Note: the PDK is modified. The flow below ran on IHP SG13G2 with a modified .lib file, in which the cells' delays, pin capacitances and power were randomly rescaled. The results are therefore not those of the original IHP SG13G2. The other PDK files (.lef, .gds, wire RC) are unchanged.

File: src/rtl/neopix_strip_scheduler_if.sv
// Control/status bundle between the frame scheduler, the board top level,
// the strip controllers' start/busy pins and the status LEDs.
interface neopix_strip_scheduler_if #(
    parameter int NUM_STRIPS = 4
);
    localparam int IDX_W = (NUM_STRIPS > 1) ? $clog2(NUM_STRIPS) : 1;

    logic                  enable_i;
    logic                  clr_i;
    logic [NUM_STRIPS-1:0] strip_mask_i;
    logic [NUM_STRIPS-1:0] ws_bsy_i;
    logic [NUM_STRIPS-1:0] start_o;
    logic                  frame_tick_o;
    logic                  sched_bsy_o;
    logic [IDX_W-1:0]      cur_strip_o;
    logic [NUM_STRIPS-1:0] err_o;
    logic                  overrun_o;
    logic [15:0]           frame_cnt_o;

    modport master (
        input  enable_i, clr_i, strip_mask_i, ws_bsy_i,
        output start_o, frame_tick_o, sched_bsy_o, cur_strip_o, err_o, overrun_o, frame_cnt_o
    );

    modport slave (
        output enable_i, clr_i, strip_mask_i, ws_bsy_i,
        input  start_o, frame_tick_o, sched_bsy_o, cur_strip_o, err_o, overrun_o, frame_cnt_o
    );
endinterface

File: src/rtl/neopix_strip_scheduler.sv
// Frame-rate sequencer: on every frame tick, starts each masked strip controller
// in turn and waits for its busy pulse, flagging start-ack and busy timeouts.
module neopix_strip_err_cell (
    input  logic clk_i,
    input  logic rst_n_i,
    input  logic clr_i,
    input  logic set_i,
    output logic flag_o
);
    // Set has priority so a timeout coinciding with a clear is not lost.
    always_ff @(posedge clk_i or negedge rst_n_i) begin
        if (!rst_n_i)   flag_o <= 1'b0;
        else if (set_i) flag_o <= 1'b1;
        else if (clr_i) flag_o <= 1'b0;
    end
endmodule

module neopix_strip_scheduler #(
    parameter int NUM_STRIPS          = 4,
    parameter int SYSTEM_CLOCK        = 50000000,
    parameter int FRAME_HZ            = 60,
    parameter int START_ACK_CYCLES    = 64,
    parameter int BUSY_TIMEOUT_CYCLES = 1000000
) (
    input logic                      clk_i,
    input logic                      rst_n_i,
    neopix_strip_scheduler_if.master bus
);
    localparam int               IDX_W    = (NUM_STRIPS > 1) ? $clog2(NUM_STRIPS) : 1;
    localparam logic [31:0]      PERIOD   = 32'(SYSTEM_CLOCK / FRAME_HZ);
    localparam logic [31:0]      ACK_LAST = 32'(START_ACK_CYCLES - 1);
    localparam logic [31:0]      BSY_LAST = 32'(BUSY_TIMEOUT_CYCLES - 1);
    localparam logic [IDX_W-1:0] IDX_LAST = IDX_W'(NUM_STRIPS - 1);

    localparam logic [2:0] S_IDLE      = 3'd0;
    localparam logic [2:0] S_SCAN      = 3'd1;
    localparam logic [2:0] S_START     = 3'd2;
    localparam logic [2:0] S_WAIT_ACK  = 3'd3;
    localparam logic [2:0] S_WAIT_DONE = 3'd4;
    localparam logic [2:0] S_NEXT      = 3'd5;
    localparam logic [2:0] S_DONE      = 3'd6;

    logic [2:0]            state;
    logic [31:0]           tmr, tmr_nxt;
    logic                  tick_r;
    logic [31:0]           wcnt;
    logic [IDX_W-1:0]      idx;
    logic [NUM_STRIPS-1:0] mask_r, start_r, err_set, err_r;
    logic                  overrun_r;
    logic [15:0]           fcnt;
    logic                  en;

    assign en      = bus.enable_i;
    assign tmr_nxt = (tmr == PERIOD - 32'd1) ? 32'd0 : tmr + 32'd1;

    // The tick register is loaded from the next count so it is high exactly
    // while the counter sits at PERIOD-1.
    always_ff @(posedge clk_i or negedge rst_n_i) begin
        if (!rst_n_i) begin
            tmr    <= '0;
            tick_r <= 1'b0;
        end else if (!en) begin
            tmr    <= '0;
            tick_r <= 1'b0;
        end else begin
            tmr    <= tmr_nxt;
            tick_r <= (tmr_nxt == PERIOD - 32'd1);
        end
    end

    always_comb begin
        err_set = '0;
        if (en && state == S_WAIT_ACK && !bus.ws_bsy_i[idx] && wcnt == ACK_LAST)
            err_set[idx] = 1'b1;
        if (en && state == S_WAIT_DONE && bus.ws_bsy_i[idx] && wcnt == BSY_LAST)
            err_set[idx] = 1'b1;
    end

    always_ff @(posedge clk_i or negedge rst_n_i) begin
        if (!rst_n_i) begin
            state   <= S_IDLE;
            idx     <= '0;
            mask_r  <= '0;
            wcnt    <= '0;
            start_r <= '0;
            fcnt    <= '0;
        end else begin
            start_r <= '0;
            if (!en) begin
                state <= S_IDLE;
            end else begin
                case (state)
                    S_IDLE: if (tick_r) begin
                        mask_r <= bus.strip_mask_i;
                        idx    <= '0;
                        state  <= S_SCAN;
                    end
                    S_SCAN: if (mask_r[idx]) begin
                        start_r <= NUM_STRIPS'(1) << idx;
                        state   <= S_START;
                    end else begin
                        state <= S_NEXT;
                    end
                    S_START: begin
                        wcnt  <= '0;
                        state <= S_WAIT_ACK;
                    end
                    // Busy is tested before expiry so a late ack still counts.
                    S_WAIT_ACK: if (bus.ws_bsy_i[idx]) begin
                        wcnt  <= '0;
                        state <= S_WAIT_DONE;
                    end else if (wcnt == ACK_LAST) begin
                        state <= S_NEXT;
                    end else begin
                        wcnt <= wcnt + 32'd1;
                    end
                    S_WAIT_DONE: if (!bus.ws_bsy_i[idx]) begin
                        state <= S_NEXT;
                    end else if (wcnt == BSY_LAST) begin
                        state <= S_NEXT;
                    end else begin
                        wcnt <= wcnt + 32'd1;
                    end
                    S_NEXT: if (idx == IDX_LAST) begin
                        state <= S_DONE;
                    end else begin
                        idx   <= idx + IDX_W'(1);
                        state <= S_SCAN;
                    end
                    S_DONE: begin
                        fcnt  <= fcnt + 16'd1;
                        state <= S_IDLE;
                    end
                    default: state <= S_IDLE;
                endcase
            end
        end
    end

    // A tick outside IDLE is dropped; only the sticky flag records it.
    always_ff @(posedge clk_i or negedge rst_n_i) begin
        if (!rst_n_i)                        overrun_r <= 1'b0;
        else if (tick_r && state != S_IDLE) overrun_r <= 1'b1;
        else if (bus.clr_i)                  overrun_r <= 1'b0;
    end

    for (genvar g = 0; g < NUM_STRIPS; g++) begin : g_err
        neopix_strip_err_cell u_err (
            .clk_i  (clk_i),
            .rst_n_i(rst_n_i),
            .clr_i  (bus.clr_i),
            .set_i  (err_set[g]),
            .flag_o (err_r[g])
        );
    end

    assign bus.start_o      = start_r;
    assign bus.frame_tick_o = tick_r;
    assign bus.sched_bsy_o  = (state != S_IDLE);
    assign bus.cur_strip_o  = idx;
    assign bus.err_o        = err_r;
    assign bus.overrun_o    = overrun_r;
    assign bus.frame_cnt_o  = fcnt;
endmodule

File: src/flat_wrapper.sv
// flat-port wrapper written by rule: the top's interface ports become plain ports
module neopix_strip_scheduler_flat 
#(
    parameter int NUM_STRIPS          = 4,
    parameter int SYSTEM_CLOCK        = 50000000,
    parameter int FRAME_HZ            = 60,
    parameter int START_ACK_CYCLES    = 64,
    parameter int BUSY_TIMEOUT_CYCLES = 1000000
)
  (clk_i, rst_n_i, bus_enable_i, bus_clr_i, bus_strip_mask_i, bus_ws_bsy_i, bus_start_o, bus_frame_tick_o, bus_sched_bsy_o, bus_cur_strip_o, bus_err_o, bus_overrun_o, bus_frame_cnt_o);
  neopix_strip_scheduler_if #(.NUM_STRIPS(NUM_STRIPS)) bus_i ();
  input logic clk_i;
  input logic rst_n_i;
  input wire logic [$bits(bus_i.enable_i)-1:0] bus_enable_i;
  input wire logic [$bits(bus_i.clr_i)-1:0] bus_clr_i;
  input wire logic [$bits(bus_i.strip_mask_i)-1:0] bus_strip_mask_i;
  input wire logic [$bits(bus_i.ws_bsy_i)-1:0] bus_ws_bsy_i;
  output wire logic [$bits(bus_i.start_o)-1:0] bus_start_o;
  output wire logic [$bits(bus_i.frame_tick_o)-1:0] bus_frame_tick_o;
  output wire logic [$bits(bus_i.sched_bsy_o)-1:0] bus_sched_bsy_o;
  output wire logic [$bits(bus_i.cur_strip_o)-1:0] bus_cur_strip_o;
  output wire logic [$bits(bus_i.err_o)-1:0] bus_err_o;
  output wire logic [$bits(bus_i.overrun_o)-1:0] bus_overrun_o;
  output wire logic [$bits(bus_i.frame_cnt_o)-1:0] bus_frame_cnt_o;
  assign bus_i.enable_i = bus_enable_i;
  assign bus_i.clr_i = bus_clr_i;
  assign bus_i.strip_mask_i = bus_strip_mask_i;
  assign bus_i.ws_bsy_i = bus_ws_bsy_i;
  assign bus_start_o = bus_i.start_o;
  assign bus_frame_tick_o = bus_i.frame_tick_o;
  assign bus_sched_bsy_o = bus_i.sched_bsy_o;
  assign bus_cur_strip_o = bus_i.cur_strip_o;
  assign bus_err_o = bus_i.err_o;
  assign bus_overrun_o = bus_i.overrun_o;
  assign bus_frame_cnt_o = bus_i.frame_cnt_o;
  neopix_strip_scheduler #(.NUM_STRIPS(NUM_STRIPS), .SYSTEM_CLOCK(SYSTEM_CLOCK), .FRAME_HZ(FRAME_HZ), .START_ACK_CYCLES(START_ACK_CYCLES), .BUSY_TIMEOUT_CYCLES(BUSY_TIMEOUT_CYCLES)) u_core (.clk_i(clk_i), .rst_n_i(rst_n_i), .bus(bus_i));
endmodule
File: config.mk
export PLATFORM = ihp-sg13g2
export DESIGN_NAME = neopix_strip_scheduler_flat
export DESIGN_NICKNAME = d
export VERILOG_FILES = /design/src/rtl/neopix_strip_scheduler_if.sv /design/src/rtl/neopix_strip_scheduler.sv /design/src/flat_wrapper.sv
export SDC_FILE = /design/constraint.sdc
export NUM_CORES = 1
export LEC_CHECK = 0
export ABC_AREA = 1
export BUFFER_PORTS_ARGS = -buffer_cell sg13g2_buf_2
export CORE_MARGIN = 18
export CORE_UTILIZATION = 54
export CTS_CLUSTER_SIZE = 4
export DETAILED_ROUTE_END_ITERATION = 8
export GPL_ROUTABILITY_DRIVEN = 0
export LIB_FILES = /design/modified/sg13g2_stdcell_typ_1p20V_25C.lib
export PLACE_DENSITY_LB_ADDON = 0.25
export SYNTH_ARGS = -nofsm -noshare
export SYNTH_HDL_FRONTEND = slang
export SYNTH_SLANG_ARGS = --single-unit
export TNS_END_PERCENT = 10
File: constraint.sdc
create_clock -name clk_i -period 1.7 [get_ports clk_i]
set_input_delay 0.34 -clock clk_i [delete_from_list [all_inputs] [get_ports clk_i]]
set_output_delay 0.34 -clock clk_i [all_outputs]
set_load 0.02 [all_outputs]
File: ihp-sg13g2_excerpts/config.mk
# From ihp-sg13g2/config.mk (excerpt)
# The design's config.mk overrides what is set with ?=.
export DONT_USE_CELLS += \
sg13g2_lgcp_1 \
sg13g2_sighold \
sg13g2_slgcp_1 \
sg13g2_dfrbp_2
export IO_PLACER_V ?= Metal2
export IO_PLACER_H ?= Metal3
export CORE_MARGIN ?= 17.5
export PLACE_DENSITY ?= 0.65
export MIN_ROUTING_LAYER    ?= Metal2
export MAX_ROUTING_LAYER    ?= Metal5
File: ihp-sg13g2_excerpts/tech.lef
# From ihp-sg13g2/lef/sg13g2_tech.lef (excerpt)
LAYER Metal1
  TYPE ROUTING ;
  DIRECTION HORIZONTAL ;
  PITCH 0.42 ;
  WIDTH 0.16 ;
END Metal1
LAYER Metal2
  TYPE ROUTING ;
  DIRECTION VERTICAL ;
  PITCH 0.48 ;
  WIDTH 0.20 ;
END Metal2
LAYER Metal3
  TYPE ROUTING ;
  DIRECTION HORIZONTAL ;
  PITCH 0.42 ;
  WIDTH 0.20 ;
END Metal3
LAYER Metal4
  TYPE ROUTING ;
  DIRECTION VERTICAL ;
  PITCH 0.48 ;
  WIDTH 0.20 ;
END Metal4
LAYER Metal5
  TYPE ROUTING ;
  DIRECTION HORIZONTAL ;
  PITCH 0.42 ;
  WIDTH 0.20 ;
END Metal5
# From ihp-sg13g2/lef/sg13g2_stdcell.lef (excerpt)
SITE CoreSite
  CLASS CORE ;
  SIZE 0.48 BY 3.78 ;
END CoreSite
File: ihp-sg13g2_excerpts/setRC.tcl
# From ihp-sg13g2/setRC.tcl (excerpt)
# kohm/um and pF/um, for estimates until the routed wires are extracted.
set_layer_rc -layer Metal2 -resistance 2.53519E-03 -capacitance 1.69121E-04
set_layer_rc -layer Metal3 -resistance 1.54329E-03 -capacitance 1.82832E-04
set_layer_rc -layer Metal4 -resistance 6.31424E-04 -capacitance 1.66454E-04
set_layer_rc -layer Metal5 -resistance 6.84051E-04 -capacitance 8.57431E-05
set_wire_rc -signal -resistance 2.07259E-03 -capacitance 1.73072E-04
set_wire_rc -clock -resistance 2.48603E-03 -capacitance 1.44812E-04
File: ihp-sg13g2_excerpts/modified/cells.lib
/* Modified .lib (not the original IHP SG13G2 values) */
/* Excerpt of the modified library that the flow read. Cells: for some kinds of gate, the type with
   the most total area after synthesis of run 1. It also covers part of the worst setup path after
   layout of run 1. Delay tables are given for some arcs of that path, cut to the rows and columns
   near its slews and loads. Of an arc's conditions, only those that set its delay on the path are
   kept. The other tables are samples, cut to their first index points. Everything else is left out.
   */
/* /design/modified/sg13g2_stdcell_typ_1p20V_25C.lib (modified) */
library (sg13g2_stdcell_typ_1p20V_25C) {
  delay_model : table_lookup;
  capacitive_load_unit (1,pf);
  leakage_power_unit : "1pW";
  time_unit : "1ns";
  voltage_unit : "1V";
  nom_voltage : 1.2;
  power_lut_template (POWER_7x7ds1) {
    variable_1 : input_transition_time;
    variable_2 : total_output_net_capacitance;
  }
  lu_table_template (TIMING_DELAY_7x7ds1) {
    variable_1 : input_net_transition;
    variable_2 : total_output_net_capacitance;
  }
  power_lut_template (passive_POWER_7x1ds1) {
    variable_1 : input_transition_time;
  }
  cell (sg13g2_a21oi_1) {
    area : 9.072;
    cell_leakage_power : 89.2921;
    pin (Y) {
      direction : "output";
      function : "!((A1*A2)+B1)";
      timing () {
        related_pin : "A1";
        timing_sense : negative_unate;
        timing_type : combinational;
        cell_rise (TIMING_DELAY_7x7ds1) {
          index_1 ("0.0186, 0.0966, 0.174");
          index_2 ("0.001, 0.0234");
          values ( \
            "0.0384664, 0.146536", \
            "0.0595712, 0.173153", \
            "0.071124, 0.195531" \
          );
        }
      }
    }
    pin (A1) {
      direction : "input";
      capacitance : 0.00256183;
    }
    pin (A2) {
      direction : "input";
      capacitance : 0.00259207;
    }
    pin (B1) {
      direction : "input";
      capacitance : 0.00244655;
    }
  }
  cell (sg13g2_and2_1) {
    area : 9.072;
    cell_leakage_power : 114.216;
    pin (X) {
      direction : "output";
      function : "(A*B)";
      timing () {
        related_pin : "A";
        timing_sense : positive_unate;
        timing_type : combinational;
        cell_rise (TIMING_DELAY_7x7ds1) {
          index_1 ("0.0186, 0.0966, 0.174");
          index_2 ("0.001, 0.0234");
          values ( \
            "0.0682864, 0.139134", \
            "0.101442, 0.173292", \
            "0.123199, 0.195901" \
          );
        }
      }
    }
    pin (A) {
      direction : "input";
      capacitance : 0.00167809;
    }
    pin (B) {
      direction : "input";
      capacitance : 0.00167384;
    }
  }
  cell (sg13g2_buf_1) {
    area : 7.2576;
    cell_leakage_power : 133.484;
    pin (X) {
      direction : "output";
      function : "A";
    }
    pin (A) {
      direction : "input";
      capacitance : 0.00149384;
    }
  }
  cell (sg13g2_buf_2) {
    area : 9.072;
    pin (X) {
      direction : "output";
      function : "A";
      timing () {
        related_pin : "A";
        timing_sense : positive_unate;
        timing_type : combinational;
        cell_fall (TIMING_DELAY_7x7ds1) {
          index_1 ("0.0186, 0.0966");
          index_2 ("0.001, 0.0468");
          values ( \
            "0.0372391, 0.0747665", \
            "0.0593705, 0.0976909" \
          );
        }
      }
    }
    pin (A) {
      direction : "input";
      capacitance : 0.00172871;
    }
  }
  cell (sg13g2_dfrbpq_1) {
    area : 48.9888;
    cell_leakage_power : 622.83;
    pin (Q) {
      direction : "output";
      function : "IQ";
    }
    pin (CLK) {
      direction : "input";
      capacitance : 0.00254811;
      internal_power () {
        rise_power (passive_POWER_7x1ds1) {
          index_1 ("0.0186, 0.0966");
          values ( \
            "0.00806416, 0.00778216" \
          );
        }
      }
    }
    pin (D) {
      direction : "input";
      capacitance : 0.00130605;
    }
    pin (RESET_B) {
      direction : "input";
      capacitance : 0.00467973;
    }
    ff (IQ,IQN) {
      clear : "RESET_B'";
      clocked_on : "CLK";
      next_state : "D";
    }
  }
  cell (sg13g2_dfrbpq_2) {
    area : 50.8032;
    pin (Q) {
      direction : "output";
      function : "IQ";
      timing () {
        related_pin : "CLK";
        timing_sense : non_unate;
        timing_type : rising_edge;
        cell_rise (TIMING_DELAY_7x7ds1) {
          index_1 ("0.0186, 0.0966, 0.174");
          index_2 ("0.001, 0.0468");
          values ( \
            "0.135658, 0.193788", \
            "0.166073, 0.224196", \
            "0.186879, 0.244989" \
          );
        }
      }
    }
    pin (CLK) {
      direction : "input";
      capacitance : 0.00255674;
    }
    pin (D) {
      direction : "input";
      capacitance : 0.00130942;
    }
    pin (RESET_B) {
      direction : "input";
      capacitance : 0.00472026;
    }
    ff (IQ,IQN) {
      clear : "RESET_B'";
      clocked_on : "CLK";
      next_state : "D";
    }
  }
  cell (sg13g2_inv_1) {
    area : 5.4432;
    cell_leakage_power : 86.9444;
    pin (Y) {
      direction : "output";
      function : "!(A)";
      timing () {
        related_pin : "A";
        timing_sense : negative_unate;
        timing_type : combinational;
        cell_rise (TIMING_DELAY_7x7ds1) {
          index_1 ("0.0186, 0.0966, 0.174");
          index_2 ("0.001, 0.0234");
          values ( \
            "0.0191252, 0.0789541", \
            "0.0370451, 0.118462", \
            "0.0459971, 0.149758" \
          );
        }
      }
    }
    pin (A) {
      direction : "input";
      capacitance : 0.00209324;
    }
  }
  cell (sg13g2_mux2_1) {
    area : 18.144;
    cell_leakage_power : 221.705;
    pin (X) {
      direction : "output";
      function : "(!S*A0)+(S*A1)";
      timing () {
        related_pin : "A0";
        timing_sense : positive_unate;
        timing_type : combinational;
        cell_rise (TIMING_DELAY_7x7ds1) {
          index_1 ("0.0186, 0.0966, 0.174");
          index_2 ("0.001, 0.0234, 0.039");
          values ( \
            "0.0443246, 0.0839456, 0.10885", \
            "0.0642493, 0.104057, 0.129016", \
            "0.0778078, 0.118117, 0.143155" \
          );
        }
      }
    }
    pin (A0) {
      direction : "input";
      capacitance : 0.00180736;
    }
    pin (A1) {
      direction : "input";
      capacitance : 0.001875;
    }
    pin (S) {
      direction : "input";
      capacitance : 0.0032827;
    }
  }
  cell (sg13g2_nand2_1) {
    area : 7.2576;
    cell_leakage_power : 101.557;
    pin (Y) {
      direction : "output";
      function : "!(A*B)";
      internal_power () {
        related_pin : "B";
        rise_power (POWER_7x7ds1) {
          index_1 ("0.0186, 0.0966, 0.174");
          index_2 ("0.001, 0.0234");
          values ( \
            "0.0012468, 0.0013411", \
            "0.00114929, 0.00125409", \
            "0.00122365, 0.00121467" \
          );
        }
      }
    }
    pin (A) {
      direction : "input";
      capacitance : 0.00199129;
    }
    pin (B) {
      direction : "input";
      capacitance : 0.0020549;
    }
  }
  cell (sg13g2_nand2_2) {
    area : 10.8864;
    pin (Y) {
      direction : "output";
      function : "!(A*B)";
      timing () {
        related_pin : "B";
        timing_sense : negative_unate;
        timing_type : combinational;
        cell_fall (TIMING_DELAY_7x7ds1) {
          index_1 ("0.0186, 0.0966");
          index_2 ("0.001, 0.0468");
          values ( \
            "0.0315274, 0.125194", \
            "0.0539142, 0.159944" \
          );
        }
      }
    }
    pin (A) {
      direction : "input";
      capacitance : 0.00385822;
    }
    pin (B) {
      direction : "input";
      capacitance : 0.00394206;
    }
  }
  cell (sg13g2_nand3_1) {
    area : 9.072;
    pin (Y) {
      direction : "output";
      function : "!(A*B*C)";
      timing () {
        related_pin : "A";
        timing_sense : negative_unate;
        timing_type : combinational;
        cell_fall (TIMING_DELAY_7x7ds1) {
          index_1 ("0.0186, 0.0966, 0.174");
          index_2 ("0.001, 0.0234");
          values ( \
            "0.0412938, 0.169428", \
            "0.0652554, 0.204056", \
            "0.0804952, 0.237189" \
          );
        }
      }
    }
    pin (A) {
      direction : "input";
      capacitance : 0.00198704;
    }
    pin (B) {
      direction : "input";
      capacitance : 0.00207655;
    }
    pin (C) {
      direction : "input";
      capacitance : 0.00205563;
    }
  }
  cell (sg13g2_nand4_1) {
    area : 10.8864;
    pin (Y) {
      direction : "output";
      function : "!(A*B*C*D)";
      timing () {
        related_pin : "A";
        timing_sense : negative_unate;
        timing_type : combinational;
        cell_fall (TIMING_DELAY_7x7ds1) {
          index_1 ("0.0186, 0.0966");
          index_2 ("0.001, 0.0234");
          values ( \
            "0.0537137, 0.222037", \
            "0.0782868, 0.253331" \
          );
        }
      }
    }
    pin (A) {
      direction : "input";
      capacitance : 0.00198101;
    }
    pin (B) {
      direction : "input";
      capacitance : 0.00207713;
    }
    pin (C) {
      direction : "input";
      capacitance : 0.00209006;
    }
    pin (D) {
      direction : "input";
      capacitance : 0.00206954;
    }
  }
  cell (sg13g2_nor2_1) {
    area : 7.2576;
    cell_leakage_power : 85.4112;
    pin (Y) {
      direction : "output";
      function : "!(A+B)";
      internal_power () {
        related_pin : "B";
        rise_power (POWER_7x7ds1) {
          index_1 ("0.0186, 0.0966");
          index_2 ("0.001, 0.0234, 0.039");
          values ( \
            "0.00249055, 0.00295639, 0.00295918", \
            "0.00239755, 0.00267397, 0.00271358" \
          );
        }
      }
    }
    pin (A) {
      direction : "input";
      capacitance : 0.00301027;
    }
    pin (B) {
      direction : "input";
      capacitance : 0.00288987;
    }
  }
  cell (sg13g2_nor2b_2) {
    area : 12.7008;
    pin (Y) {
      direction : "output";
      function : "!(A+!B_N)";
      timing () {
        related_pin : "B_N";
        timing_sense : positive_unate;
        timing_type : combinational;
        cell_rise (TIMING_DELAY_7x7ds1) {
          index_1 ("0.0186, 0.0966");
          index_2 ("0.001, 0.0468, 0.078");
          values ( \
            "0.0769862, 0.209702, 0.297704", \
            "0.114252, 0.247084, 0.335366" \
          );
        }
      }
    }
    pin (A) {
      direction : "input";
      capacitance : 0.00561493;
    }
    pin (B_N) {
      direction : "input";
      capacitance : 0.00265367;
    }
  }
  cell (sg13g2_o21ai_1) {
    area : 9.072;
    cell_leakage_power : 110.177;
    pin (Y) {
      direction : "output";
      function : "!((A1+A2)*B1)";
      timing () {
        related_pin : "A1";
        timing_sense : negative_unate;
        timing_type : combinational;
        cell_rise (TIMING_DELAY_7x7ds1) {
          index_1 ("0.0186, 0.0966");
          index_2 ("0.001, 0.0234, 0.039");
          values ( \
            "0.0534732, 0.178902, 0.264787", \
            "0.0762786, 0.204826, 0.290938" \
          );
        }
      }
    }
    pin (A1) {
      direction : "input";
      capacitance : 0.0028321;
    }
    pin (A2) {
      direction : "input";
      capacitance : 0.0028061;
    }
    pin (B1) {
      direction : "input";
      capacitance : 0.00269609;
    }
  }
  cell (sg13g2_or4_1) {
    area : 14.5152;
    cell_leakage_power : 95.5639;
    pin (X) {
      direction : "output";
      function : "(A+B+C+D)";
      timing () {
        related_pin : "A";
        timing_sense : positive_unate;
        timing_type : combinational;
        cell_rise (TIMING_DELAY_7x7ds1) {
          index_1 ("0.0186, 0.0966");
          index_2 ("0.001, 0.0234, 0.039");
          values ( \
            "0.0425565, 0.0864303, 0.114267", \
            "0.0696969, 0.113474, 0.14132" \
          );
        }
      }
    }
    pin (A) {
      direction : "input";
      capacitance : 0.00219967;
    }
    pin (B) {
      direction : "input";
      capacitance : 0.00212258;
    }
    pin (C) {
      direction : "input";
      capacitance : 0.00209473;
    }
    pin (D) {
      direction : "input";
      capacitance : 0.00202495;
    }
  }
  cell (sg13g2_xnor2_1) {
    area : 14.5152;
    cell_leakage_power : 247.354;
    pin (Y) {
      direction : "output";
      function : "!(A^B)";
      timing () {
        related_pin : "B";
        timing_sense : positive_unate;
        timing_type : combinational;
        when : "A";
        cell_rise (TIMING_DELAY_7x7ds1) {
          index_1 ("0.0186, 0.0966");
          index_2 ("0.001, 0.0234");
          values ( \
            "0.0462889, 0.0917293", \
            "0.0682251, 0.11469" \
          );
        }
      }
    }
    pin (A) {
      direction : "input";
      capacitance : 0.00365416;
    }
    pin (B) {
      direction : "input";
      capacitance : 0.0033074;
    }
  }
}
# results with the modified .lib
Yosys cells after proc, flatten, opt, wreduce, memory -nomap -nowiden
Cells that the tools add are included.
- register bits after elaboration: 99
- input port bits: 12
- output and inout bits: 29
- word-level logic and storage cells: 100
- add/sub/neg operators: 4
- magnitude comparators: 2
- eq/ne operators: 19
- shift operators: 1
- multiplexer cells: 37
- bitwise gates (word level): 1
- reduce and logical (&&, ||, !) cells: 23
- operators by type and width (cell ; number):
    2-to-1 mux 32 bit ; 6
    equality test 32 x 20 -> 1 bit (second input constant) ; 3
    case mux 32 bit (3 select lines) ; 1
    adder 32 x 1 -> 32 bit (second input constant) ; 2
    equality test 32 x 6 -> 1 bit (second input constant) ; 1
    2-to-1 mux 3 bit ; 8
    2-to-1 mux 4 bit ; 5
    case mux 3 bit (6 select lines) ; 1
    adder 16 x 1 -> 16 bit (second input constant) ; 1
    nonzero test 2 bit ; 6
    2-to-1 mux 1 bit ; 10
    equality test 3 bit (second input constant) ; 3
    logical AND 1 bit ; 8
    != test 4 bit (second input constant) ; 2
    equality test 3 x 2 -> 1 bit (second input constant) ; 2
    AND reduction 3 bit ; 2
    nonzero test 3 bit ; 2
    AND reduction 5 bit ; 1
    binary-select mux 1 bit (select 2 bit) ; 2
    2-to-1 mux 2 bit ; 2
    != test 2 x 1 -> 1 bit (second input constant) ; 2
    != test 2 bit (second input constant) ; 2
    OR 4 bit ; 1
    case mux 2 bit (2 select lines) ; 1
    other kinds (13) ; 13

Logic depth before layout (Yosys ltp)
Gate-level depths: netlist of run 1.
- depth after elaboration: 9
- mapped depth: 20
- depth with buffers taken out: 20

Hierarchy
From an unflattened synthesis of run 1, not the netlist that was laid out.
- cells, all modules: 597
- area, all modules: 9291.5 sq um
- modules (own cells, without submodules) (module ; times used ; cells an instance ; area each (sq um) ; seq. area each (sq um)):
    neopix_strip_scheduler ; 1 ; 577 ; 8943.1 ; 4653.9
    neopix_strip_err_cell ; 4 ; 5 ; 87.1 ; 49.0

Worst setup path before layout of run 1
No wires, ideal clock.
- path type: input to register
- from: input port bus_enable_i
- to: register u_core.fcnt[15] (netlist: u_core.bus.frame_cnt_o[15])
- setup time: 0.096 ns
- data arrival time: 1.586 ns
- required time: 1.604 ns
- slack: 0.018 ns
- stages: 18
- buffers on the path: 1
- path through: buf_1 -> inv_1 -> nor4_2 -> nand2_1 -> nor2b_1 -> nand2_1 -> nor2b_1 -> nand2_1 -> nor2b_1 -> nand2_1 -> nor2b_1 -> nand2_1 -> nor2b_1 -> nand2_1 -> nor2b_2 -> nand3_1 -> nor2b_1 -> xor2_1
- RTL lines (item ; line ; RTL):
    from (decl) ; flat_wrapper.sv:14 ; input wire logic [$bits(bus_i.enable_i)-1:0] bus_enable_i;
    to (signal assigned) ; neopix_strip_scheduler.sv:131 ; fcnt <= fcnt + 16'd1;
    to (decl) ; neopix_strip_scheduler.sv:50 ; logic [15:0] fcnt;

Final worst setup path of run 1
- from: register u_core.tmr[1]
- to: register u_core.tick_r (netlist: u_core.bus.frame_tick_o)
- longest elaborated chain between the ends: 4
- elaborated cells on any way between the ends: 5
- those cells by class: add/sub (1); eq/ne (2); mux (2)
- RTL lines (item ; line ; RTL):
    from (decl) ; neopix_strip_scheduler.sv:44 ; logic [31:0] tmr, tmr_nxt;
    from (signal assigned) ; neopix_strip_scheduler.sv:66 ; tmr <= tmr_nxt;
    adder 32 x 1 -> 32 bit or equality test 32 x 20 -> 1 bit (tied branches) ; neopix_strip_scheduler.sv:54 ; assign tmr_nxt = (tmr == PERIOD - 32'd1) ? 32'd0 : tmr + 32'd1;
    2-to-1 mux 32 bit * ; neopix_strip_scheduler.sv:54 ;
    equality test 32 x 20 -> 1 bit * ; neopix_strip_scheduler.sv:67 ; tick_r <= (tmr_nxt == PERIOD - 32'd1);
    2-to-1 mux 1 bit * ; neopix_strip_scheduler.sv:62 ; end else if (!en) begin
    to (signal assigned) ; neopix_strip_scheduler.sv:67 ;
    to (decl) ; neopix_strip_scheduler.sv:45 ; logic tick_r;
Mark *: on every way between the ends. The rest lies on a longest branch, timed or not.
A chain may end at the register's enable or synchronous reset.

Cells and area after synthesis of run 1, for the excerpt's cell types
- cells by type (library cell ; number ; total area (sq um)):
    dfrbpq_1 ; 99 ; 4849.9
    nor2_1 ; 78 ; 566.1
    nand2_1 ; 74 ; 537.1
    inv_1 ; 89 ; 484.4
    xnor2_1 ; 27 ; 391.9
    o21ai_1 ; 39 ; 353.8
    nand3_1 ; 36 ; 326.6
    nand4_1 ; 23 ; 250.4
    buf_1 ; 23 ; 166.9
    a21oi_1 ; 15 ; 136.1
    nor2b_2 ; 8 ; 101.6
    and2_1 ; 6 ; 54.4
    mux2_1 ; 2 ; 36.3
    nand2_2 ; 3 ; 32.7
    or4_1 ; 1 ; 14.5
    buf_2 ; 1 ; 9.1
    other types (15) ; 90 ; 1103.2
    total ; 614 ; 9414.9

Cell delays on the worst setup path of the routed design of run 1
With extracted wires. A load is pins plus wire; the timer also models wire resistance, so a delay can differ from the table's value at that load.
- path type: register to register
- clock arrival at the launching flip-flop: 0.1642 ns
- arc by arc (library cell ; arc ; edge in and out ; input wire delay (ns) ; input slew (ns) ; fanout ; load (pF) ; arc delay (ns)):
    dfrbpq_2 ; CLK->Q ; rise->rise ; 0.0000 ; 0.0186 ; 2 ; 0.0095 ; 0.1464
    nand2_2 ; B->Y ; rise->fall ; 0.0001 ; 0.0274 ; 2 ; 0.0086 ; 0.0498
    nor2b_2 ; A->Y ; fall->rise ; 0.0001 ; 0.0363 ; 1 ; 0.0052 ; 0.0473
    nand4_1 ; A->Y ; rise->fall ; 0.0001 ; 0.0409 ; 2 ; 0.0101 ; 0.1295
    nor2b_2 ; A->Y ; fall->rise ; 0.0001 ; 0.1337 ; 2 ; 0.0076 ; 0.0779
    nand4_1 ; A->Y ; rise->fall ; 0.0001 ; 0.0652 ; 1 ; 0.0068 ; 0.1134
    nor2b_2 ; A->Y ; fall->rise ; 0.0001 ; 0.1062 ; 2 ; 0.0066 ; 0.0700
    nand4_1 ; A->Y ; rise->fall ; 0.0001 ; 0.0582 ; 1 ; 0.0032 ; 0.0834
    buf_2 ; A->X ; fall->fall ; 0.0000 ; 0.0736 ; 2 ; 0.0108 ; 0.0610
    nor2b_2 ; A->Y ; fall->rise ; 0.0001 ; 0.0186 ; 2 ; 0.0061 ; 0.0449
    nand4_1 ; A->Y ; rise->fall ; 0.0000 ; 0.0428 ; 1 ; 0.0090 ; 0.1218
    nor2_2 ; B->Y ; fall->rise ; 0.0001 ; 0.1245 ; 2 ; 0.0058 ; 0.0726
    buf_1 ; A->X ; rise->rise ; 0.0001 ; 0.0577 ; 1 ; 0.0040 ; 0.0459
    nand3_1 ; A->Y ; rise->fall ; 0.0000 ; 0.0168 ; 1 ; 0.0034 ; 0.0547
    buf_2 ; A->X ; fall->fall ; 0.0000 ; 0.0528 ; 2 ; 0.0118 ; 0.0558
    nor3_2 ; B->Y ; fall->rise ; 0.0001 ; 0.0190 ; 1 ; 0.0028 ; 0.0715
    buf_2 ; A->X ; rise->rise ; 0.0000 ; 0.0574 ; 3 ; 0.0141 ; 0.0578
    xnor2_1 ; B->Y ; rise->rise ; 0.0002 ; 0.0246 ; 2 ; 0.0059 ; 0.0579
    nor2b_2 ; B_N->Y ; rise->rise ; 0.0000 ; 0.0529 ; 1 ; 0.0037 ; 0.1012
    nand3_1 ; B->Y ; rise->fall ; 0.0000 ; 0.0433 ; 1 ; 0.0072 ; 0.0934
    nor3_2 ; C->Y ; fall->rise ; 0.0001 ; 0.0799 ; 1 ; 0.0027 ; 0.0711
- data arrival time: 1.7930 ns
- required time: 1.7606 ns
- slack: -0.0324 ns

# results with the modified .lib
==> results.md, run 1 <==
- Run status: finished with violations
- Failing checks: max-fanout violations, negative setup slack
- Post-synth top area share: 51.5%
- Syn. warnings: 1
- Most common cell after layout, fill and taps aside: dfrbpq_1
- Cells after Synth: 614
- Worst-path fanout max: 3
- Drt pass-1 iters: 4
- Filler cells: 846
- # IOs: 41
- Seq/Total Area, Yosys: 51.5%
- Worst Max-Slew Pin Slew: 0.237 ns
- Yosys cell types: 31
- Clk Latency, worst-skew pair: 0.17 ns
- Hold worst-path end: u_core.bus.frame_cnt_o[15]$_DFFE_PN0P_
- Initial core utilization: 55.7%
- Routed WL per cell: 21.1 um
- Pwr Total: 4480 uW
- Worst slew margin: 90.6%
- Fin nets: 753
- Worst r2r src: u_core.tmr[1]$_DFF_PN0_
- Reg clk slew, reported paths: 0.02 ns
- Final non-filler cell total: 752
- Worst Path Required: 1.76 ns
- Final Hold Viols: 0
- Syn Area/Cell: 15.3 um^2
- Worst setup margin: -0.0324 ns
- Worst slack, placed: -0.0502 ns
- HPWL Detailed: 11900 um
- Tap Cells: 0
- Hold depth: 1
- Worst Setup SP: u_core.tmr[1]$_DFF_PN0_
- P_sw: 963 uW
- Core Footprint: 0.0169 mm^2
- CP Capture Type: register
- Die area: 0.0282 mm^2
- Hold_ws: 0.201 ns
- Hold Path Class: register to register
- Max Clock Skew: 0.00712 ns
- TritonCTS clock tree: built
- Seq pwr share: 58.1%
- Slew Limit Fails: 0
- CTS Hold Buffers Added: 0
- Root Buffer: buf_4
- Number of CTS-inserted buffers: 17
- Most frequent cells in the layout: 96 x dfrbpq_1, 95 x buf_1, 88 x inv_1
- GRT overflow: 0
- PD cells: 415 mW/mm^2
- Max-fanout violation count: 1
- ANT cells: 0
- Global-route usage over all layers: 7.85%
- RSZ-0062 raised after global routing: yes
- Combinational fraction of design power: 12.1%
- DR iter-0 viols: 247
- Max Buffers Root-to-Sink: 2
- Total Negative Setup Slacks: -0.0324 ns
- Critical path class: register to register
- Ys flop type: dfrbpq_1
- Initial antenna violation count: 0
- Clock sink count: 99
- Area of the multi-input gates: 0.00377 mm^2
- Die W: 168 um
- Register area: 0.00486 mm^2
- Final wirelength: 15900 um
- Number of synthesized register bits: 99
- Tcrit/Tclk final: 102%
- Remaining DRCs: 0
- Port Buffer Count: 40
- Number of max-cap violations: 0
- Syn Std Cell Area: 0.00941 mm^2
- Vias in the first global route: 4551
- Syn_nets: 626
- Startpoint Class: register
- R2R Setup Slk: -0.03 ns
- Placement Rows: 34
- Static leakage: 0.398 uW
- FF-to-FF path depth: 20
- Routed Antenna Nets: 0
- Die Ht: 168 um
- Max IR drop VDD: 9.73 mV
- Via count: 4387
- Most area-consuming cells after synthesis: dfrbpq_1 52%, nor2_1 6.0%, nand2_1 5.7%
- Placed insts: 699
- Final worst path period need: 1.73 ns
- Worst path arrival time: 1.79 ns
- Power Internal: 3520 uW
- Vias per cell: 5.83
- Layout overhead on the synthesized area: 14.7%
- # setup viols final: 1
- Clk network pwr share: 29.8%
- First-pass GRT wire length: 26500 um
- Synth area leader: dfrbpq_1
- Largest net degree at the start of global routing: 17
- Peak Freq: 0.577 GHz
- Hold path start: u_core.bus.frame_cnt_o[15]$_DFFE_PN0P_
- Htree depth: 4
- Share of cells above drive strength 1: 15.3%
- Switching share of power: 21.5%
- Reg2Reg Capture Point: u_core.bus.frame_tick_o$_DFF_PN0_
## cells in the mapped netlist, types with 2 or more instances
library cell and number:
nand4_1 23, buf_1 23, dfrbpq_1 99, nand2b_1 6, nor3_2 2, nand3_1 36, xor2_1 11, nor2_2 3
nor2_1 78, a221oi_1 3, nand2_2 3, nand2_1 74, nor2b_1 17, nand3b_1 2, nor3_1 21, inv_1 89
a21oi_1 15, buf_8 7, nor4_1 11, a21o_1 3, o21ai_1 39, mux2_1 2, and2_1 6, xnor2_1 27
nor2b_2 8
## worst max-delay path, cell delays in order (launching register included)
cell,delay [ns]
dfrbpq_2,0.15
nand2_2,0.05
nor2b_2,0.05
nand4_1,0.13
nor2b_2,0.08
nand4_1,0.11
nor2b_2,0.07
nand4_1,0.08
buf_2,0.06
nor2b_2,0.04
nand4_1,0.12
nor2_2,0.07
buf_1,0.05
nand3_1,0.05
buf_2,0.06
nor3_2,0.07
buf_2,0.06
xnor2_1,0.06
nor2b_2,0.10
nand3_1,0.09
nor3_2,0.07
## layer usage
layer   vias to the layer above  track usage (%)  wire [um]
Metal3                      100             11.8       6620
Metal2                     1982             20.6       8760
Metal1                     2305                -          -
Metal4                        0            0.146        474
Metal5                        -                0          0
## worst max-delay path by stage
stage                                                        end  slack, ns
after floorplan           u_core.bus.frame_cnt_o[15]$_DFFE_PN0P_       0.02
after global placement    u_core.bus.frame_cnt_o[15]$_DFFE_PN0P_     -0.008
after detailed placement  u_core.bus.frame_cnt_o[15]$_DFFE_PN0P_      -0.05
after CTS                      u_core.bus.frame_tick_o$_DFF_PN0_     0.0008
after global routing           u_core.bus.frame_tick_o$_DFF_PN0_      -0.22
final                          u_core.bus.frame_tick_o$_DFF_PN0_      -0.03
## sequential cells by signal, indices dropped and copies added (netlist names)
name	count
u_core.mask_r	4
u_core.bus.start_o	4
u_core.bus.frame_cnt_o	16
u_core.state	3
u_core.tmr	32
u_core.bus.frame_tick_o	1
u_core.g_err.u_err.flag_o	4
u_core.wcnt	32
u_core.bus.overrun_o	1
u_core.bus.cur_strip_o	2
## kinds of logic (layout without fill, tap and decap cells)
logic type                after synthesis  after routing  share of synthesized area, %
AOI/OAI and AO/OA                      60             60                          6.07
buffers and inverters                 122            260                          9.33
muxes                                   2              2                         0.385
xor gates and xnor gates               38             38                          5.86
and+or+nand+nor                       293            293                          26.8
DFF                                    99             99                          51.5
## metrics by stage
step	area [um^2]	utilization, %
after global routing	10800	63.9
after global placement	9950	58.9
final	10800	63.9
after CTS	10700	63.1
after floorplan	9410	-
after detailed placement	9950	58.9
## power by group through the flow
stage / Clock [uW] / Combinational, uW / Sequential, uW
finish: 1340 / 542 / 2600
global route: 1460 / 615 / 2620
CTS: 1360 / 534 / 2600
detailed placement: 0 / 525 / 2620
global placement: 0 / 507 / 2610
floorplan: 0 / 371 / 2580
## timing repair
item                       CTS  global route
setup endpoints to repair    1            20
pin swaps                    2             8
resized for setup            2            22
hold endpoints to repair     0             0
setup buffers               18            13
## final cells by class
| class | instances | share of cell area [%] |
|---|---|---|
| clock buffer | 30 | 5.38 |
| inverter | 90 | 4.57 |
| multi-input combinational | 393 | 34.9 |
| sequential | 99 | 45.0 |
| timing repair buffer | 140 | 10.2 |
No activity file was read; power rests on OpenSTA's default activity.
==> run 2: changes to the inputs <==
--- a/config.mk
+++ b/config.mk
@@ -7,8 +7,8 @@
 export LEC_CHECK = 0
 export ABC_AREA = 1
 export BUFFER_PORTS_ARGS = -buffer_cell sg13g2_buf_2
-export CORE_MARGIN = 18
-export CORE_UTILIZATION = 54
+export CORE_MARGIN = 20
+export CORE_UTILIZATION = 50
 export CTS_CLUSTER_SIZE = 4
 export DETAILED_ROUTE_END_ITERATION = 8
 export GPL_ROUTABILITY_DRIVEN = 0
# results with the modified .lib
==> run 2 against run 1 <==
  * The flow still finishes with violations (max-fanout violations, negative setup slack)
  * Die area increased by 11%
  * Combinational power about the same
  * Final area shrank 0.97%
  * Clock power about the same
  * Worst setup slack improved by 0.029 ns
  * Largest cell class unchanged
  * Via count fell by 2.4%
  * Utilization shrank 4.8 points
  * Critical path depth up 1
  * Clock skew shrank 0.0024 ns
  * Sequential share of layout area rose by 0.43 points
  * Clock-buffer cell count unchanged
==> results.md, run 2 (same netlist as run 1, synthesis figures left out) <==
- Hold Path Class: register to register
- Largest net degree at the start of global routing: 17
- Layout overhead on the synthesized area: 13.6%
- Tap Cells: 0
- Vias per cell: 5.79
- # IOs: 41
- Hold depth: 1
- Static leakage: 0.459 uW
- Initial core utilization: 52.0%
- Routed WL per cell: 21.0 um
- Filler cells: 961
- Worst path arrival time: 1.76 ns
- # setup viols final: 1
- First-pass GRT wire length: 25200 um
- CTS Hold Buffers Added: 0
- Share of cells above drive strength 1: 15.6%
- CP Capture Type: register
- Via count: 4282
- Routed Antenna Nets: 0
- Most common cell after layout, fill and taps aside: dfrbpq_1
- Final worst path period need: 1.70 ns
- Worst slew margin: 90.2%
- Hold path start: u_core.bus.frame_cnt_o[15]$_DFFE_PN0P_
- Number of CTS-inserted buffers: 17
- PD cells: 419 mW/mm^2
- Die area: 0.0314 mm^2
- Reg clk slew, reported paths: 0.02 ns
- Clock sink count: 99
- Vias in the first global route: 4406
- Core Footprint: 0.0181 mm^2
- Startpoint Class: register
- Global-route usage over all layers: 6.84%
- Total Negative Setup Slacks: -0.00363 ns
- Final Hold Viols: 0
- Run status: finished with violations
- HPWL Detailed: 11600 um
- Critical path class: register to register
- Hold worst-path end: u_core.bus.frame_cnt_o[15]$_DFFE_PN0P_
- Final wirelength: 15500 um
- Worst-path fanout max: 2
- DP Area: 0.00987 mm^2
- RSZ-0062 raised after global routing: yes
- DR iter-0 viols: 183
- Worst setup margin: -0.00363 ns
- Worst r2r src: u_core.tmr[2]$_DFF_PN0_
- Placement Rows: 35
- Die W: 177 um
- Peak Freq: 0.587 GHz
- FF-to-FF path depth: 21
- Max Buffers Root-to-Sink: 2
- Worst Max-Slew Pin Slew: 0.245 ns
- Die Ht: 177 um
- Port Buffer Count: 40
- Max Clock Skew: 0.00467 ns
- Initial antenna violation count: 0
- Reg2Reg Capture Point: u_core.bus.frame_tick_o$_DFF_PN0_
- GRT overflow: 0
- Remaining DRCs: 0
- Slew Limit Fails: 0
- Max IR drop VDD: 3.76 mV
- Fin nets: 740
- Clk Latency, worst-skew pair: 0.17 ns
- Drt pass-1 iters: 4
- Hold_ws: 0.201 ns
- Tcrit/Tclk final: 100%
- Htree depth: 4
- Worst Path Required: 1.76 ns
- Root Buffer: buf_4
- Worst slack, placed: -0.0945 ns
- ANT cells: 0
- Design Area, Final: 0.0107 mm^2
- TritonCTS clock tree: built
- Most frequent cells in the layout: 97 x dfrbpq_1, 89 x inv_1, 76 x nor2_1, 76 x buf_1, 70 x nand2_1
- R2R Setup Slk: -0.004 ns
- Max-fanout violation count: 1
- Failing checks: max-fanout violations, negative setup slack
- Number of max-cap violations: 0
[run 2: cell count changes in the layout (fill, tap and decap cells not counted), sizes merged]
| cell | change |
|---|---|
| buf | -13 |
[run 2: how the worst max path moves through the flow]
stage,endpoint,startpoint
final,u_core.bus.frame_tick_o$_DFF_PN0_,u_core.tmr[2]$_DFF_PN0_
after global routing,u_core.bus.frame_tick_o$_DFF_PN0_,u_core.tmr[2]$_DFF_PN0_
after CTS,u_core.bus.frame_tick_o$_DFF_PN0_,u_core.tmr[2]$_DFF_PN0_
after detailed placement,u_core.bus.frame_cnt_o[15]$_DFFE_PN0P_,bus_enable_i
after global placement,u_core.bus.frame_cnt_o[15]$_DFFE_PN0P_,bus_enable_i
after floorplan,u_core.bus.frame_cnt_o[15]$_DFFE_PN0P_,bus_enable_i
[run 2: cell type report]
type,instances,area [um^2],area share (%)
clock buffer,30,581,5.43
inverter,90,492,4.60
multi-input combinational,393,3750,35.1
sequential,99,4850,45.4
timing repair buffer,127,1010,9.49
[run 2: per-layer routing]
layer	wire length (um)	GRT usage (%)
Metal2	8250	17.1
Metal3	6590	10.7
Metal4	662	0.319
Metal5	20	0
[run 2: what timing repair did]
action                                 in CTS  in global routing
endpoints found under the hold margin       0                  0
pin swaps                                   4                  5
gates resized for setup                     3                 16
setup buffers                              17                  6
setup endpoints to repair                   1                 20
[run 2: power by group]
| part | switching [uW] | internal [uW] | total [uW] |
|---|---|---|---|
| combinational | 343 | 198 | 542 |
| sequential | 87.0 | 2520 | 2600 |
| clock | 528 | 804 | 1330 |
| total | 959 | 3520 | 4480 |
[run 2: through the flow]
stage / instances / util, % / total power [uW]
floorplan: 614 / - / 2950
global placement: 687 / 54.5 / 3120
detailed placement: 687 / 54.5 / 3150
CTS: 734 / 58.5 / 4500
global route: 739 / 59.1 / 4680
finish: 739 / 59.1 / 4480
[run 2: critical path, stage by stage, from the launching register on]
cell      delay [ns]
dfrbpq_1        0.14
buf_2           0.04
nor2b_2         0.08
nand4_1         0.11
nor2b_2         0.07
nand4_1         0.11
nor2b_2         0.07
nand4_1         0.08
buf_2           0.06
nor2b_2         0.04
nand4_1         0.10
nor2_2          0.07
nand3_1         0.06
buf_2           0.06
buf_2           0.04
xnor2_1         0.06
buf_1           0.05
nor2_2          0.04
nand3_1         0.08
nor2b_2         0.06
nand3_1         0.10
nor3_2          0.07
==> run 3: changes to the inputs <==
--- a/config.mk
+++ b/config.mk
@@ -5,7 +5,7 @@
 export SDC_FILE = /design/constraint.sdc
 export NUM_CORES = 1
 export LEC_CHECK = 0
-export ABC_AREA = 1
+export ABC_AREA = 0
 export BUFFER_PORTS_ARGS = -buffer_cell sg13g2_buf_2
 export CORE_MARGIN = 20
 export CORE_UTILIZATION = 50
@@ -16,5 +16,6 @@
 export PLACE_DENSITY_LB_ADDON = 0.25
 export SYNTH_ARGS = -nofsm -noshare
 export SYNTH_HDL_FRONTEND = slang
+export SYNTH_HIERARCHICAL = 1
 export SYNTH_SLANG_ARGS = --single-unit
 export TNS_END_PERCENT = 10
# results with the modified .lib
==> run 3 against run 2 <==
  * The flow finishes with violations (max-fanout violations)
  * Critical path type unchanged
  * Hold slack improved by 0.0014 ns
  * Critical endpoint is now u_core/wcnt[23]$_DFFE_PN0P_
  * Die area increased by 5.3%
  * Final cell count fell by 13%
  * Clock skew fell by 0.0023 ns
  * Combinational power is 83% lower
  * Critical path depth shrank 15
  * First-iteration DRC count increased by 32%
  * Maximum frequency rose by 20%
  * Synthesized cell count increased by 0.81%
  * Clock-buffer cell count unchanged
==> results.md, run 3 <==
- Power Internal: 3720 uW
- Worst Max-Slew Pin Slew: 0.343 ns
- Most frequent cells in the layout: 99 x dfrbpq_1, 51 x nor2_1, 43 x nand2_1
- First-pass GRT wire length: 27000 um
- Number of CTS-inserted buffers: 17
- Reg clk slew, reported paths: 0.01 ns
- WL Metal3: 7220 um
- Via count: 4239
- Max Clock Skew: 0.00241 ns
- Remaining DRCs: 0
- Total Negative Setup Slacks: 0 ns
- Number of max-cap violations: 0
- Combinational fraction of design power: 2.0%
- Max Buffers Root-to-Sink: 2
- Metal2 Wirelength: 9050 um
- Drt pass-1 iters: 4
- Fin nets: 647
- Synth area leader: dfrbpq_1
- Switching share of power: 15.4%
- Clk Latency, worst-skew pair: 0.14 ns
- Tcrit/Tclk final: 83.6%
- Htree depth: 4
- Post-synth top area share: 48.2%
- Routing usage on Metal3: 10.8%
- GR Util Metal4: 0.0405%
- Seq pwr share: 53.0%
- Max-fanout violation count: 1
- Yosys cell types: 35
- Pwr Total: 4400 uW
- GR peak layer: Metal2
- Tap Cells: 0
- Grt Metal2 use: 17.4%
- DR iter-0 viols: 241
- Syn_nets: 631
- Worst-path cell chain: nand4_1 -> nor4_1 -> nand4_1 -> o21ai_1 -> nand2_1 -> a21o_1
- Syn Area/Cell: 16.3 um^2
- # setup viols final: 0
- Top-count cell post-synth: dfrbpq_1
- Clk network pwr share: 45.0%
- Metal4 wire len: 296 um
- Die area: 0.0331 mm^2
- Slew Limit Fails: 0
- Syn. warnings: 8
- Peak Freq: 0.703 GHz
- RSZ-0062 raised after global routing: no
- Setup Fix Bufs, Post-CTS: 0
- Startpoint Class: register
- Die W: 182 um
- Share of cells above drive strength 1: 13.6%
- Most area-consuming cells after synthesis: dfrbpq_1 48%, buf_1 4.0%, xor2_1 3.8%
- Final Hold Viols: 0
- Post-CTS resize count: 0
- Initial antenna violation count: 0
- Final worst path period need: 1.42 ns
- Initial core utilization: 52.2%
- Slowest CP cell: nor4_1
- Crit path largest cell delay: 0.32 ns
- Die Ht: 182 um
- Placement Rows: 36
- Port Buffer Count: 40
- ANT cells: 0
- GRT overflow: 0
- Vias in the first global route: 4271
- Worst setup margin: 0.278 ns
- Layout overhead on the synthesized area: 8.96%
- HPWL Detailed: 12400 um
- Syn Std Cell Area: 0.0101 mm^2
- Most common cell after layout, fill and taps aside: dfrbpq_1
- # IOs: 41
- Static leakage: 0.505 uW
- Worst path arrival time: 1.47 ns
- Critical path class: register to register
- Worst-path fanout max: 8
- DP Area: 0.0100 mm^2
- Max IR drop VDD: 3.37 mV
- Run status: finished with violations
- Core Footprint: 0.0193 mm^2
- Hold Path Class: register to register
- FF-to-FF path depth: 6
- Clock sink count: 99
- PD cells: 401 mW/mm^2
- CP Capture Type: register
- Hold_ws: 0.202 ns
- TritonCTS clock tree: built
- Number of synthesized register bits: 99
- Final wirelength: 16600 um
- Routed Antenna Nets: 0
- Routed WL per cell: 25.6 um
- Worst Path Required: 1.74 ns
- Worst slack, placed: 0.360 ns
- Design Area, Final: 0.0110 mm^2
- Cells after Synth: 619
- Vias per cell: 6.56
- Failing checks: max-fanout violations
- P_sw: 677 uW
- Ys flop type: dfrbpq_1
- Synth top cells by count: 99 x dfrbpq_1, 55 x buf_1, 51 x nor2_1
- Root Buffer: buf_8
- CTS Hold Buffers Added: 0
- CP most frequent cell: nand4_1
- Global-route usage over all layers: 6.87%
- Largest net degree at the start of global routing: 17
- Hold depth: 1
- Seq/Total Area, Yosys: 48.2%
- Worst slew margin: 86.3%
## run 3: changes by cell type after synthesis, moves of 7 or more
cell	delta
or3_1	+7
nor2_1	-27
nand3b_1	+7
nor2b_1	-12
a21oi_1	+12
xor2_1	+15
buf_1	+32
a21o_1	+15
nor2b_2	-8
nor4_1	+10
or4_1	+8
inv_1	-69
buf_2	+18
nand2_1	-31
## run 3: critical path, delay by kind of cell (launching register included)
kind | cells | cell delay, ns
and+or+nand+nor | 4 | 0.92
DFF | 1 | 0.20
AOI/OAI and AO/OA | 2 | 0.20
## run 3: final timing paths
| path | endpoint | startpoint | slack (ns) |
|---|---|---|---|
| setup / recovery | u_core/wcnt[23]$_DFFE_PN0P_ | u_core/wcnt[12]$_DFFE_PN0P_ | 0.28 |
| hold / removal | u_core/bus.frame_cnt_o[15]$_DFFE_PN0P_ | u_core/bus.frame_cnt_o[15]$_DFFE_PN0P_ | 0.20 |
| setup reg to reg | u_core/wcnt[23]$_DFFE_PN0P_ | u_core/wcnt[12]$_DFFE_PN0P_ | 0.28 |
| hold reg to reg | u_core/bus.frame_cnt_o[15]$_DFFE_PN0P_ | u_core/bus.frame_cnt_o[15]$_DFFE_PN0P_ | 0.20 |
| max in group asynchronous | u_core/wcnt[22]$_DFFE_PN0P_ | rst_n_i | 0.90 |
| min in group asynchronous | u_core/tmr[5]$_DFF_PN0_ | rst_n_i | 0.36 |
## run 3: cells by family after synthesis
family,after synthesis,synth area share (%)
buffers and inverters,103,7.95
multiplexers,9,2.02
flip-flops,99,48.2
AND/OR/NAND/NOR,273,26.4
AO/OA/AOI/OAI,88,8.67
XOR/XNOR,47,6.78
## run 3: power groups by stage
stage / sequential, uW / combinational [uW] / clock [uW]
2_1_floorplan: 2340 / 45.1 / 0
3_3_place_gp: 2340 / 89.5 / 0
3_5_place_dp: 2340 / 90.9 / 0
4_1_cts: 2330 / 91.8 / 2000
5_1_grt: 2330 / 102 / 2090
6_report: 2330 / 89.6 / 1980
## run 3: metal layers
layer | part of all wire (%) | up-vias
Metal2 | 55 | 1954
Metal3 | 44 | 57
Metal4 | 1.8 | 0
Metal5 | 0 | -
Metal1 | - | 2228
## run 3: cell type report
type | instances | area (um^2)
Fill cell | 1029 | 8300
Sequential cell | 99 | 4850
Multi-Input combinational cell | 417 | 4410
Clock buffer | 30 | 938
Timing Repair Buffer | 76 | 626
Inverter | 24 | 138
## run 3: metrics by stage
step	std cells	util [%]
finish	646	56.9
global route	646	56.9
CTS	646	56.9
detailed placement	616	52.0
global placement	616	52.0
floorplan	619	-
